$ cat src/rtl/fpgaminer_pkg.sv
// fpgaminer_pkg -- shared constants and types for the nonce reporting path.
//   NONCE_WIDTH : width of a golden nonce
//   EMPTY_NONCE : value returned to the host when no nonce is available
//   nonce_t     : nonce word type used by the queue and the comm blocks
package fpgaminer_pkg;

   localparam int NONCE_WIDTH = 32;
   localparam logic [NONCE_WIDTH-1:0] EMPTY_NONCE = 32'hFFFF_FFFF;

   typedef logic [NONCE_WIDTH-1:0] nonce_t;

endpackage

$ cat src/rtl/nonce_queue_ram.sv
// nonce_queue_ram -- simple dual-port storage for the nonce queue.
//   hash_clk : clock
//   wr_en    : write wr_data at wr_addr
//   rd_en    : load rd_data from rd_addr (registered read, 1-cycle latency)
//   rd_data  : holds its value while rd_en is low
// A read and a write to the same address in one cycle return the old word,
// which the full-queue simultaneous push/pop case relies on.
module nonce_queue_ram
   import fpgaminer_pkg::*;
#(
   parameter int DEPTH = 8,
   parameter int AW    = $clog2(DEPTH)
) (
   input  logic          hash_clk,
   input  logic          wr_en,
   input  logic [AW-1:0] wr_addr,
   input  nonce_t        wr_data,
   input  logic          rd_en,
   input  logic [AW-1:0] rd_addr,
   output nonce_t        rd_data
);

   nonce_t mem [DEPTH];

   always_ff @(posedge hash_clk) begin
      if (wr_en) mem[wr_addr] <= wr_data;
      if (rd_en) rd_data <= mem[rd_addr];
   end

endmodule

$ cat src/rtl/nonce_report_queue.sv
// nonce_report_queue -- FIFO of golden nonces awaiting collection by the host.
//   hash_clk, reset      : clock, synchronous active-high reset
//   rx_new_nonce         : pulse, rx_golden_nonce valid this cycle
//   rx_golden_nonce      : nonce to enqueue
//   flush                : drop all entries (new work arrived)
//   rd_en                : host read request
//   rd_data, rd_valid    : read result one cycle after rd_en; EMPTY_NONCE
//                          when nothing was available
//   count, empty, full   : registered occupancy
//   overflow_count       : saturating count of nonces dropped while full
module nonce_report_queue
   import fpgaminer_pkg::*;
#(
   parameter int DEPTH     = 8,
   parameter int OVF_WIDTH = 16
) (
   input  logic                     hash_clk,
   input  logic                     reset,
   input  logic                     rx_new_nonce,
   input  logic [NONCE_WIDTH-1:0]   rx_golden_nonce,
   input  logic                     flush,
   input  logic                     rd_en,
   output logic [NONCE_WIDTH-1:0]   rd_data,
   output logic                     rd_valid,
   output logic [$clog2(DEPTH):0]   count,
   output logic                     empty,
   output logic                     full,
   output logic [OVF_WIDTH-1:0]     overflow_count
);

   localparam int AW = $clog2(DEPTH);
   localparam int CW = AW + 1;

   logic [AW-1:0] head, tail;
   logic [CW-1:0] count_nxt;
   logic          do_pop, do_push, do_drop;
   logic          empty_sel;  // last read found nothing: present EMPTY_NONCE
   nonce_t        ram_q;

   // flush wins over both a pop and a push in the same cycle.
   assign do_pop  = rd_en && !empty && !flush;
   // A pop frees the slot the push needs, so a full queue still accepts.
   assign do_push = rx_new_nonce && !flush && (!full || do_pop);
   assign do_drop = rx_new_nonce && !flush && full && !do_pop;

   always_comb begin
      count_nxt = count;
      if (flush)
         count_nxt = '0;
      else if (do_push && !do_pop)
         count_nxt = count + CW'(1);
      else if (do_pop && !do_push)
         count_nxt = count - CW'(1);
   end

   always_ff @(posedge hash_clk) begin
      if (reset) begin
         head           <= '0;
         tail           <= '0;
         count          <= '0;
         empty          <= 1'b1;
         full           <= 1'b0;
         overflow_count <= '0;
         rd_valid       <= 1'b0;
         empty_sel      <= 1'b1;
      end else begin
         rd_valid <= rd_en;
         // Only updated on a read so rd_data holds between reads.
         if (rd_en) empty_sel <= !do_pop;
         count <= count_nxt;
         empty <= (count_nxt == '0);
         full  <= (count_nxt == CW'(DEPTH));
         if (flush) begin
            head <= tail;
         end else begin
            if (do_pop)  head <= head + AW'(1);
            if (do_push) tail <= tail + AW'(1);
         end
         if (do_drop && !(&overflow_count))
            overflow_count <= overflow_count + OVF_WIDTH'(1);
      end
   end

   nonce_queue_ram #(.DEPTH(DEPTH), .AW(AW)) u_ram (
      .hash_clk (hash_clk),
      .wr_en    (do_push),
      .wr_addr  (tail),
      .wr_data  (rx_golden_nonce),
      .rd_en    (do_pop),
      .rd_addr  (head),
      .rd_data  (ram_q)
   );

   assign rd_data = empty_sel ? EMPTY_NONCE : ram_q;

endmodule
$ cat config.mk
export PLATFORM = asap7
export DESIGN_NAME = nonce_report_queue
export DESIGN_NICKNAME = d
export VERILOG_FILES = /design/src/rtl/fpgaminer_pkg.sv /design/src/rtl/nonce_queue_ram.sv /design/src/rtl/nonce_report_queue.sv
export SDC_FILE = /design/constraint.sdc
export NUM_CORES = 1
export LEC_CHECK = 0
export BUFFER_PORTS_ARGS = -buffer_cell BUFx2_ASAP7_75t_R
export CORE_MARGIN = 1
export CORE_UTILIZATION = 50
export CORNER = TC
export CTS_CLUSTER_DIAMETER = 8
export DETAILED_ROUTE_END_ITERATION = 8
export HOLD_SLACK_MARGIN = 8.0
export PLACE_DENSITY = 0.72
export SYNTH_ARGS = -nofsm -noshare
export SYNTH_HDL_FRONTEND = slang
export SYNTH_HIERARCHICAL = 1
export SYNTH_MINIMUM_KEEP_SIZE = 0
export SYNTH_SLANG_ARGS = --single-unit
$ cat constraint.sdc
# times in ps, capacitances in fF
create_clock -name hash_clk -period 310 [get_ports hash_clk]
set_clock_uncertainty 20 [all_clocks]
set_input_delay 62 -clock hash_clk [delete_from_list [all_inputs] [get_ports hash_clk]]
set_output_delay 62 -clock hash_clk [all_outputs]
set_load 2 [all_outputs]
## Yosys cells after proc, flatten, opt, wreduce, memory -nomap -nowiden

Memories as Yosys holds them, arrays and structs flattened. A register that Yosys moved wholly into a read port is not among the register bits.
Index checks and enable logic that the tools add are counted.

| storage, ports and cells | value |
|---|---|
| flip-flop bits (word level) | 30 |
| logic and storage cells | 44 |
| bits in writable memories | 256 |
| memories | 1 |
| input port bits | 37 |

| cells by class | value |
|---|---|
| reductions and logical operators | 20 |
| bitwise logic cells | 1 |
| eq/ne operators | 1 |
| add/sub/neg operators | 5 |
| muxes and demuxes | 8 |

Memories:

| name | depth | bits a word | read ports | clocked after memory_dff | wr ports | line | text |
|---|---|---|---|---|---|---|---|
| u_ram.mem | 8 | 32 | 1 | 1 | 1 | nonce_queue_ram.sv:23 | `nonce_t mem [DEPTH];` |

Operator list:

| kind | count |
|---|---|
| $mux W32 | 1 |
| $add A16 B1 Y16 const B | 1 |
| $reduce_and A16 Y1 | 1 |
| $mux W4 | 3 |
| $logic_and A1 B1 Y1 | 9 |
| $add A3 B1 Y3 const B | 2 |
| $logic_not A1 Y1 | 6 |
| $mux W3 | 2 |
| $add A4 B1 Y4 const B | 1 |
| $eq A4 B4 Y1 const B | 1 |
| $logic_not A4 Y1 | 1 |
| $sub A4 B1 Y4 const B | 1 |
| $mux W1 | 2 |
| $reduce_and A2 Y1 | 1 |
| $reduce_bool A2 Y1 | 1 |
| $logic_or A1 B1 Y1 | 1 |
| $not A1 Y1 | 1 |

## Depth between registers and ports, before layout

Gate-level depths: netlist of run 1.

| depth | value |
|---|---|
| depth in word-level cells | 11 |
| gate-level depth with buffers | 10 |

## Hierarchy

Netlist of run 1, hierarchy kept.

Modules (own cells, without submodules):

| module | area each (µm²) | cells an instance | instances | sequential area each (µm²) |
|---|---|---|---|---|
| nonce_queue_ram | 185.370 | 1,341 | 1 | 83.981 |
| nonce_report_queue | 27.994 | 257 | 1 | 8.748 |

## Worst setup path after synthesis of run 1

Ideal clock, no wire load.

| timing path | value |
|---|---|
| path kind | reg-to-reg |
| start point | register empty |
| end point | memory u_ram/mem[6][10] (netlist bit) |
| setup slack | -19.6 ps |
| stages on the path, launching flop included | 11 |
| setup time | 17.5 ps |
| data required time | 272.5 ps |
| path buffers | 4 |
| arrival time | 292.1 ps |
| cells stage by stage | DFFHQNx1 > AND2x2 > OA211x2 > BUFx2 > BUFx6f > INVx3 > OR4x1 > BUFx6f > BUFx12f > NAND2x1 > OA21x2 |

| on the way | value |
|---|---|
| cells in the longest elaborated chain, start to end | 7 |

RTL lines:

| item | line | text |
|---|---|---|
| from (decl) | nonce_report_queue.sv:26 | `output logic empty,` |
| from (signal assigned) | nonce_report_queue.sv:71 | `empty <= (count_nxt == '0);` |
| $logic_not A1 Y1 | nonce_report_queue.sv:41 | `assign do_pop = rd_en && !empty && !flush;` |
| $logic_and A1 B1 Y1 (2 in series) | nonce_report_queue.sv:41 |  |
| $logic_or A1 B1 Y1 | nonce_report_queue.sv:43 | `assign do_push = rx_new_nonce && !flush && (!full \|\| do_pop);` |
| $logic_and A1 B1 Y1 | nonce_report_queue.sv:43 |  |
| net do_push | nonce_report_queue.sv:36 | `logic do_pop, do_push, do_drop;` |
| $mux W1 | nonce_queue_ram.sv:26 | `if (wr_en) mem[wr_addr] <= wr_data;` |
| $mux W1 (implied by the code) | nonce_queue_ram.sv:26 |  |
| to (decl) | nonce_queue_ram.sv:23 |  |

The timed path passes the listed nets, and every way through them passes these cells.

## Final worst setup path of run 1

| timing path | value |
|---|---|
| start point | register empty_sel |
| end point | output rd_data[24] |

| on the way | value |
|---|---|
| cells in the longest elaborated chain, start to end | 1 |

RTL lines:

| item | line | text |
|---|---|---|
| from (decl) | nonce_report_queue.sv:37 | `logic empty_sel;` |
| from (signal assigned) | nonce_report_queue.sv:69 | `if (rd_en) empty_sel <= !do_pop;` |
| $mux W32 | nonce_report_queue.sv:94 | `assign rd_data = empty_sel ? EMPTY_NONCE : ram_q;` |
| to (decl) | nonce_report_queue.sv:23 | `output logic [NONCE_WIDTH-1:0] rd_data,` |

No other way between the ends.

==> metrics.md, run 1 <==
| Metric | Value |
|---|---|
| Initial DRC count | `337` |
| Place WS | `-19.1 ps` |
| Share of layout cells above drive strength 1 | `33.5%` |
| Initial core utilization | `50.4%` |
| First-pass GRT wire length | `6750 um` |
| Status | `complete, but fails checks` |
| Routability congestion estimate | `0.544` |
| Final cycle utilization of the critical path | `109%` |
| R2R depth | `10` |
| Synth Register Bits | `318` |
| CP Class | `reg -> out` |
| Vias per cell | `7.19` |
| IO Port Bufs | `91` |
| Core area | `423 um2` |
| Register area | `92.7 um2` |
| CP max FO | `8` |
| CTS tree | `built` |
| Post-DRT Antenna Nets | `0` |
| Peak VDD IR | `4840 uV` |
| CP Capture Type | `output pin` |
| Total die area | `513 um2` |
| Ports | `92` |
| Fin. max-slew vios | `0` |
| Setup ws final | `-29.3 ps` |
| Wire length per cell | `2.22 um` |
| Syn_nets | `1635` |
| Yosys warns | `33` |
| Final setup viols | `41` |
| Max_cap viols | `0` |
| Multi-input logic area | `106 um2` |
| Worst Path Arrival | `257 ps` |
| Reg2Reg Setup Slack | `-10 ps` |
| Ant. Diodes | `0` |
| Hold Violations, Final | `0` |
| FP Rows | `76` |
| Die Wd | `22.7 um` |
| Startpoint Class | `flop` |
| Slew at the pin with the worst max-slew slack | `123 ps` |
| CTS Buf Count | `39` |
| Largest net degree at the start of global routing | `40` |
| Commonest register cell after synthesis | `DFFHQNx1` |
| Ys async rst share | `0%` |
| Max Fclk | `2.95 GHz` |
| RR Startpoint | `empty$_SDFF_PP1_` |
| Synth Cell Area | `213 um2` |
| Via count | `14400` |
| Max clock buf depth | `3` |
| Avg Inst Size Synth | `0.134 um2` |
| GRT overflow | `0` |
| Fillcell total | `2160` |
| Unrepaired setup endpoints after global routing | `true` |
| Root Driver | `BUFx4` |
| Final WL | `4440 um` |
| Die Ht | `22.7 um` |
| Hpwl dp | `2610 um` |
| Clk Latency, worst-skew pair | `98 ps` |
| # H-tree levels | `2` |
| Rel. slew slack | `61.6%` |
| DR pass1 iterations | `4` |
| Clock transition at the registers of the reported paths | `16 ps` |
| Pleak | `0.241 uW` |
| Global-route usage over all layers | `10.0%` |
| Synth cell types | `33` |
| Post-Synthesis Cells | `1598` |
| Min Tclk post-route | `339 ps` |
| Hold Path Origin | `rx_golden_nonce[15]` |
| Hold path cells | `4` |
| Vias in the first global route | `13400` |
| Power after layout | `3330 uW` |
| Req. time, crit path | `228 ps` |
| # nets final | `1863` |
| Failing checks | `negative setup slack` |
| Reg-to-reg endpoint | `u_ram/mem[5][24]$_DFFE_PP_` |
| Endpoint of the worst hold path | `u_ram/mem[2][15]$_DFFE_PP_` |
| Clock Sink Count | `318` |
| Residual DRC | `0` |
| Final Util | `58.4%` |
| Area delta synth->final | `15.9%` |
| Power per cell area | `13400 mW/mm2` |
| Register area share after synthesis | `43.5%` |
| Min-delay worst type | `in -> reg` |
## worst max-delay path by stage
stage | start | endpoint | slack [ps]
finish | empty_sel$_SDFFE_PP1P_ | rd_data[24] | -29
global route | empty_sel$_SDFFE_PP1P_ | rd_data[24] | -44
CTS | empty_sel$_SDFFE_PP1P_ | rd_data[20] | -33
detailed placement | rd_en | u_ram/mem[0][7]$_DFFE_PP_ | -19
global placement | rd_en | u_ram/mem[0][7]$_DFFE_PP_ | -17
floorplan | empty$_SDFF_PP1_ | u_ram/mem[6][10]$_DFFE_PP_ | -3
## registers in the layout, indices dropped and copies added, names as in the netlist
register,cells
empty,1
full,1
overflow_count,16
rd_valid,1
empty_sel,1
tail,3
u_ram/mem,256
head,3
count,4
u_ram/rd_data,32
## stage by stage
step	instance area (um2)	hold slack (ps)	TNS, ps	cells
2_1_floorplan	214	34.1	-162	1598
3_3_place_gp	222	36.3	-667	1798
3_5_place_dp	222	36.4	-1004	1798
4_1_cts	241	8.49	-885	1974
5_1_grt	247	8.13	-1531	2004
6_report	247	14.3	-778	2004
## cells in the mapped netlist (8+ instances only)
master | number | area (um2)
OA31x2 | 32 | 7.00
BUFx2 | 48 | 3.50
BUFx6f | 26 | 3.79
NOR2x1 | 203 | 17.8
NAND2x1 | 388 | 33.9
INVx1 | 106 | 4.64
DFFHQNx1 | 318 | 92.7
AND4x1 | 8 | 0.816
AO33x2 | 64 | 9.33
AND3x1 | 10 | 0.875
OA21x2 | 68 | 6.94
AND2x2 | 14 | 1.22
XNOR2x2 | 10 | 1.60
BUFx3 | 32 | 2.80
AO21x1 | 206 | 18.0
OR4x1 | 9 | 0.919
## what timing repair did
| item | 4_1_cts | 5_1_grt |
|---|---|---|
| gates resized for setup | 61 | 71 |
| endpoints found under the setup margin | 34 | 73 |
| endpoints found under the hold margin | 269 | 55 |
| hold buffers | 102 | 11 |
| setup buffers | 5 | 13 |
| pin swaps | 6 | 16 |
| gates cloned | 2 | 8 |
## worst max-delay path, cell delays in order, from the launching register on
cell,delay (ps)
DFFHQNx2,65
BUFx6f,26
BUFx12f,20
NAND2x1,18
BUFx3,21
## kinds of logic (layout without fill, tap and decap cells)
family / Yosys count / in the layout / share of synthesized area [%]
xor+xnor: 12 / 12 / 0.916
flops: 318 / 318 / 43.5
buf+inv: 223 / 477 / 7.87
simple gates: 654 / 654 / 27.1
compound gates: 391 / 391 / 20.6
## placed cells by master (no fill, tap or decap), drive strengths merged, types with 12 or more instances in the layout
cell type	synthesis	layout
AO33	64	64
DFFHQN	318	318
NOR2	203	203
AO21	206	206
INV	108	108
OA31	32	32
NAND2	388	388
AND2	14	14
BUF	115	369
XNOR2	12	12
OA21	68	68
## where the power goes
group          internal, uW  switching, uW  total (uW)
logic                   371            267         638
clock network           536            427         964
registers              1560            166        1720
## layer usage
metal / wire length, um / part of all wire [%] / GRT usage [%]
M2: 1810 / 41 / 24.3
M3: 2170 / 49 / 20.2
M4: 343 / 7.7 / 1.96
M5: 117 / 2.6 / 2.35
M6: 0 / 0 / 0
M7: 0 / 0 / 0
## final cells by class
cell class              count  area share (%)
clock buffers              67            3.75
inverters                 108            1.99
multi-input cells        1057            42.9
flip-flops and latches    318            37.5
well taps                 152            1.79
repair buffers            302            12.0
No activity file was read; power rests on OpenSTA's default activity.
==> run 2: changes to the inputs <==
Settings changed: CTS_BUF_LIST from default to BUFx4_ASAP7_75t_R BUFx8_ASAP7_75t_R, CTS_CLUSTER_SIZE from default to 28, TNS_END_PERCENT from default to 10.
==> run 2 against run 1 <==
The flow still finishes with violations (negative setup slack). Sequential share of layout area is 1.0 points higher. Via count down 3.2%. Cell area fell by 2.6%. Highest routed layer unchanged. Die area unchanged. Total power shrank 4.9%. Critical path depth shrank 1. Hold slack better by 3.3 ps. Flip-flop and latch count is the same.
==> metrics.md, run 2 (synthesized netlist as in run 1, its figures left out) <==
| Metric | Value |
|---|---|
| Total die area | `513 um2 (unchanged)` |
| # Post-CTS Setup Buffers | `0 (-5)` |
| Ant. Diodes | `0 (unchanged)` |
| M2 WL | `1680 um (-6.8%)` |
| Die Ht | `22.7 um (unchanged)` |
| IO Port Bufs | `91 (unchanged)` |
| Area delta synth->final | `12.9%` |
| Clock transition at the registers of the reported paths | `29 ps (+13 ps)` |
| Rel. slew slack | `61.2% (-0.43 points)` |
| Max clock buf depth | `3 (unchanged)` |
| Worst Path Arrival | `274 ps (+17 ps)` |
| Slew at the pin with the worst max-slew slack | `124 ps (+1.37 ps)` |
| Min-delay worst type | `in -> reg` |
| Final WL | `4020 um (-9.5%)` |
| Hpwl dp | `2560 um (-1.9%)` |
| Peak VDD IR | `5140 uV (+6.2%)` |
| Max reg flops | `256 (unchanged)` |
| Core area | `423 um2 (unchanged)` |
| Vias in the first global route | `13200 (-1.5%)` |
| Residual DRC | `0 (unchanged)` |
| Final cycle utilization of the critical path | `115% (+5.5 points)` |
| Vias per cell | `7.13 (-0.91%)` |
| Design area | `241 um2 (-2.6%)` |
| Startpoint Class | `flop` |
| Share of layout cells above drive strength 1 | `30.3% (-3.2 points)` |
| Hold Violations, Final | `0 (unchanged)` |
| Initial DRC count | `290 (-14%)` |
| Req. time, crit path | `228 ps (about the same)` |
| Root Driver | `BUFx4` |
| Pleak | `0.224 uW (-6.9%)` |
| # H-tree levels | `1 (-1)` |
| Routability congestion estimate | `0.559 (+2.8%)` |
| CTS tree | `built` |
| Unrepaired setup endpoints after global routing | `true` |
| Register with the most flip-flops | `u_ram/mem` |
| Setup ws final | `-46.4 ps (-17.2 ps)` |
| Clk Latency, worst-skew pair | `107 ps (+8 ps)` |
| Ports | `92 (unchanged)` |
| Clock Sink Count | `318 (unchanged)` |
| Max_cap viols | `0 (unchanged)` |
| Status | `complete, but fails checks` |
| Failing checks | `negative setup slack` |
| CP max FO | `33 (+25)` |
| DR pass1 iterations | `4 (unchanged)` |
| Most frequent cells in the layout | `NAND2x1, DFFHQNx1, AO21x1, NOR2x1, BUFx2` |
| Power per cell area | `13100 mW/mm2 (-2.3%)` |
| CP Capture Type | `output pin` |
| Min Tclk post-route | `356 ps (+17.2 ps)` |
| Most common cell after layout, fill and taps aside | `NAND2x1` |
| Initial core utilization | `50.4% (unchanged)` |
| # nets final | `1824 (-2.1%)` |
| Global-route usage over all layers | `9.41% (-0.63 points)` |
| Uppermost layer routed | `M5` |
| M4 WL | `280 um (-18%)` |
| Fin. max-slew vios | `0 (unchanged)` |
| CTS Buf Count | `24 (-38%)` |
| Via count | `13900 (-3.2%)` |
| First-pass GRT wire length | `6440 um (-4.5%)` |
| Fillcell total | `2135 (-1.2%)` |
| M3 wire len | `1940 um (-11%)` |
| Die Wd | `22.7 um (unchanged)` |
| CP Class | `reg -> out` |
| Wire length per cell | `2.05 um (-7.4%)` |
| Dpl cell area | `222 um2 (about the same)` |
| Final setup viols | `59 (+44%)` |
| Post-Layout Cell Count | `1957 (-2.3%)` |
| Max Fclk | `2.81 GHz (-4.8%)` |
| FP Rows | `76 (unchanged)` |
| Largest net degree at the start of global routing | `63 (+57%)` |
| Largest regs | `u_ram/mem: 256 flops, u_ram/rd_data: 32 flops, overflow_count: 16 flops` |
| Cell count after placement | `1802 (+0.22%)` |
| GRT overflow | `0 (unchanged)` |
| Post-DRT Antenna Nets | `0 (unchanged)` |
==> run 2: power breakdown <==
part | total (uW) | internal (uW) | switching [uW]
Combinational | 611 | 360 | 250
Clock | 847 | 332 | 515
Sequential | 1710 | 1540 | 163
==> run 2: layer usage <==
layer  vias to the layer above  global-route usage (%)
M3                         615                    19.3
M7                           -                       0
M2                        7562                    23.1
M5                           0                    1.72
M4                         104                    1.56
M6                           0                       0
M1                        5668                       -
==> run 2: layout make-up <==
type,count,area [um2],area share [%]
clock inverters,18,4.80,1.99
inverters,108,5.10,2.12
flip-flops and latches,318,92.7,38.5
well taps,152,4.43,1.84
multi-input cells,1057,104,43.2
repair buffers,278,25.4,10.6
clock buffers,26,4.33,1.80
==> run 2: timing repair <==
| item | in CTS | in global routing |
|---|---|---|
| pin swaps | 0 | 4 |
| hold endpoints to repair | 270 | 0 |
| gates cloned | 0 | 0 |
| endpoints found under the setup margin | 58 | 192 |
| hold buffers | 111 | 0 |
| resized for setup | 12 | 39 |
==> run 2: worst max-delay path, stage by stage (launching register included) <==
cell,delay [ps]
DFFHQNx2,69
BUFx12f,29
NAND2x1,25
BUFx2,25
==> run 2: worst paths after layout <==
kind,startpoint,to,slack (ps),depth (start not counted)
max,empty_sel$_SDFFE_PP1P_,rd_data[17],-46,3
max reg2reg,empty$_SDFF_PP1_,u_ram/mem[1][27]$_DFFE_PP_,-15,8
min reg2reg,overflow_count[15]$_SDFFE_PP0P_,overflow_count[14]$_SDFFE_PP0P_,39,1
min,rx_golden_nonce[24],u_ram/mem[7][24]$_DFFE_PP_,18,5
==> run 2: stage by stage <==
step                total power [uW]  hold WS [ps]  TNS (ps)  setup slack [ps]  util [%]
finish                          3160          17.6     -1453             -46.4      56.9
global route                    3250          8.23     -2209             -62.9      56.9
CTS                             3170          13.2     -1331             -45.1      56.6
detailed placement              2340          37.0     -1104             -14.2      52.4
global placement                2330          36.8      -987             -12.6      52.4
floorplan                       2260          34.1      -111             -3.29         -
==> run 3: changes to the inputs <==
Settings changed: GPL_TIMING_DRIVEN from default to 0, SKIP_LAST_GASP from default to 1.
==> run 3 against run 2 <==
The run still ends with negative setup slack unresolved. Hold slack lost 2.4 ps. Register-to-register slack worse by 2 ps. Count of clock-buffer cells in the layout decreased by 4. Critical path depth rose by 1. Maximum frequency up 4.9%. Utilization is 0.61 points higher. Worst setup slack improved by 17 ps. Critical path type unchanged. Critical endpoint is now rd_data[29]. Highest routed layer is now M6.
==> metrics.md, run 3 (synthesized netlist as in run 1, its figures left out) <==
| Metric | Value |
|---|---|
| Vias in the first global route | `13500 (+2.5%)` |
| Fin. max-slew vios | `0 (unchanged)` |
| Final Util | `57.5% (+0.61 points)` |
| Power after layout | `3080 uW (-2.6%)` |
| Reg2Reg Setup Slack | `-17 ps (-2 ps)` |
| First-pass GRT wire length | `7360 um (+14%)` |
| Reg-to-reg endpoint | `u_ram/mem[7][10]$_DFFE_PP_` |
| GRT overflow | `0 (unchanged)` |
| Min Tclk post-route | `340 ps (-16.5 ps)` |
| Wire length per cell | `2.51 um (+23%)` |
| Rel. slew slack | `76.6% (+15 points)` |
| Crit. path cell count | `4 (+1)` |
| Peak VDD IR | `5470 uV (+6.3%)` |
| Ports | `92 (unchanged)` |
| CTS Buf Count | `21 (-13%)` |
| # nets final | `1859 (+1.9%)` |
| Global-route usage over all layers | `11.4% (+2.0 points)` |
| TNS Setup | `-2239 ps (-786 ps)` |
| Total die area | `513 um2 (unchanged)` |
| Power per cell area | `12700 mW/mm2 (-3.7%)` |
| Min-delay worst type | `in -> reg` |
| FP Rows | `76 (unchanged)` |
| # H-tree levels | `1 (unchanged)` |
| IO Port Bufs | `90 (-1.1%)` |
| Design area | `243 um2 (+1.1%)` |
| Failing checks | `negative setup slack` |
| Hpwl dp | `3200 um (+25%)` |
| Req. time, crit path | `228 ps (about the same)` |
| CP max-delay cell | `DFFHQNx1` |
| Share of layout cells above drive strength 1 | `31.7% (+1.4 points)` |
| Most frequent cells in the layout | `NAND2x1, DFFHQNx1, AO21x1, BUFx2, NOR2x1` |
| CTS tree | `built` |
| Max reg flops | `256 (unchanged)` |
| Max Fclk | `2.94 GHz (+4.9%)` |
| Area delta synth->final | `14.1%` |
| CP Capture Type | `output pin` |
| Max_cap viols | `0 (unchanged)` |
| Startpoint Class | `flop` |
| Residual DRC | `0 (unchanged)` |
| Status | `complete, but fails checks` |
| Final cycle utilization of the critical path | `110% (-5.3 points)` |
| CP max FO | `8 (-76%)` |
| Max clock buf depth | `3 (unchanged)` |
| Ant. Diodes | `0 (unchanged)` |
| Routability congestion estimate | `0.568 (+1.6%)` |
| RR Startpoint | `empty$_SDFF_PP1_` |
| Initial DRC count | `329 (+13%)` |
| CP Class | `reg -> out` |
| Fillcell total | `2249 (+5.3%)` |
| Setup ws final | `-29.9 ps (+16.5 ps)` |
| Die Ht | `22.7 um (unchanged)` |
| Hold Violations, Final | `0 (unchanged)` |
| Unrepaired setup endpoints after global routing | `true` |
| Via count | `15100 (+8.2%)` |
| Final WL | `5000 um (+25%)` |
| Root Driver | `BUFx4` |
| Slowest stage delay, CP | `56 ps (-13 ps)` |
| Slew at the pin with the worst max-slew slack | `74.9 ps (-49.3 ps)` |
| CP top delay family | `buffers and inverters` |
| Largest net degree at the start of global routing | `27 (-57%)` |
| Die Wd | `22.7 um (unchanged)` |
| Clk Latency, worst-skew pair | `105 ps (-2 ps)` |
| Vias per cell | `7.59 (+6.4%)` |
| DR pass1 iterations | `4 (unchanged)` |
| Register with the most flip-flops | `u_ram/mem` |
| Setup crit start | `empty_sel$_SDFFE_PP1P_` |
| Dpl cell area | `225 um2 (+1.2%)` |
| Most common cell after layout, fill and taps aside | `NAND2x1` |
| Clock transition at the registers of the reported paths | `30 ps (+2 ps)` |
| Final setup viols | `208 (+250%)` |
| Post-DRT Antenna Nets | `0 (unchanged)` |
| WP buf/inv | `3 (+1)` |
| Worst Path Arrival | `258 ps (-17 ps)` |
| Crit path to | `rd_data[29]` |
| Initial core utilization | `50.4% (unchanged)` |
| Core area | `423 um2 (unchanged)` |
| Pleak | `0.230 uW (+2.8%)` |
| Largest regs | `u_ram/mem: 256 flops, u_ram/rd_data: 32 flops, overflow_count: 16 flops` |
| Crit path cell chain | `BUFx6f -> BUFx12f -> NAND2x1 -> BUFx3` |
| R2R depth | `8 (unchanged)` |
| Clock Sink Count | `318 (unchanged)` |
==> run 3: worst min path at each step <==
| stage | startpoint | slack [ps] | depth (start not counted) | endpoint |
|---|---|---|---|---|
| 2_1_floorplan | overflow_count[15]$_SDFFE_PP0P_ | 34 | 1 | overflow_count[14]$_SDFFE_PP0P_ |
| 3_3_place_gp | overflow_count[15]$_SDFFE_PP0P_ | 37 | 1 | overflow_count[14]$_SDFFE_PP0P_ |
| 3_5_place_dp | overflow_count[15]$_SDFFE_PP0P_ | 36 | 1 | overflow_count[14]$_SDFFE_PP0P_ |
| 4_1_cts | flush | 12 | 5 | empty_sel$_SDFFE_PP1P_ |
| 5_1_grt | rx_golden_nonce[23] | 10 | 5 | u_ram/mem[5][23]$_DFFE_PP_ |
| 6_report | rx_golden_nonce[23] | 15 | 5 | u_ram/mem[5][23]$_DFFE_PP_ |
==> run 3: per-layer routing <==
| layer | wire length [um] | share of wire [%] | global-route usage (%) |
|---|---|---|---|
| M7 | 0 | 0 | 0 |
| M6 | 2 | 0.040 | 0 |
| M5 | 100 | 2.0 | 1.83 |
| M4 | 519 | 10 | 2.01 |
| M3 | 2390 | 48 | 23.2 |
| M2 | 1990 | 40 | 28.4 |
==> run 3: stage by stage <==
step	cells	hold WS, ps	setup slack [ps]
after CTS	1986	11.9	-28.0
final	1989	15.2	-29.9
after detailed placement	1840	36.4	-60.7
after global placement	1840	37.0	-59.5
after floorplan	1598	34.1	-3.29
after global routing	1989	9.53	-44.0
==> run 3: layout make-up <==
cell class | count | area (um2) | area share, %
buffer | 115 | 12.9 | 5.32
clock buffer | 22 | 3.56 | 1.46
clock inverter | 16 | 3.67 | 1.51
inverter | 108 | 4.78 | 1.96
multi-input combinational | 1057 | 105 | 43.2
sequential | 318 | 92.7 | 38.1
tap | 152 | 4.43 | 1.82
timing repair buffer | 201 | 16.1 | 6.59
==> run 3: worst reg2reg max path, stage by stage, from the launching register on <==
cell and delay, ps:
DFFHQNx1 60, AND2x2 27, OA211x2 29, BUFx6f 20, BUFx12f 19, AND4x1 30
BUFx3 33, BUFx2 49, AO21x1 29
==> run 3: what timing repair did <==
action,4_1_cts,5_1_grt
hold endpoints to repair,273,0
gates resized for setup,37,53
cloned,0,3
hold buffers,105,0
setup buffers,3,0
pin swaps,7,19
endpoints found under the setup margin,319,310
==> run 3: power breakdown <==
group	leakage [uW]	total, uW	switching [uW]	internal, uW
registers	0.0701	1710	162	1540
logic	0.153	635	272	363
clock network	0.00773	740	473	267
total	0.230	3080	906	2170
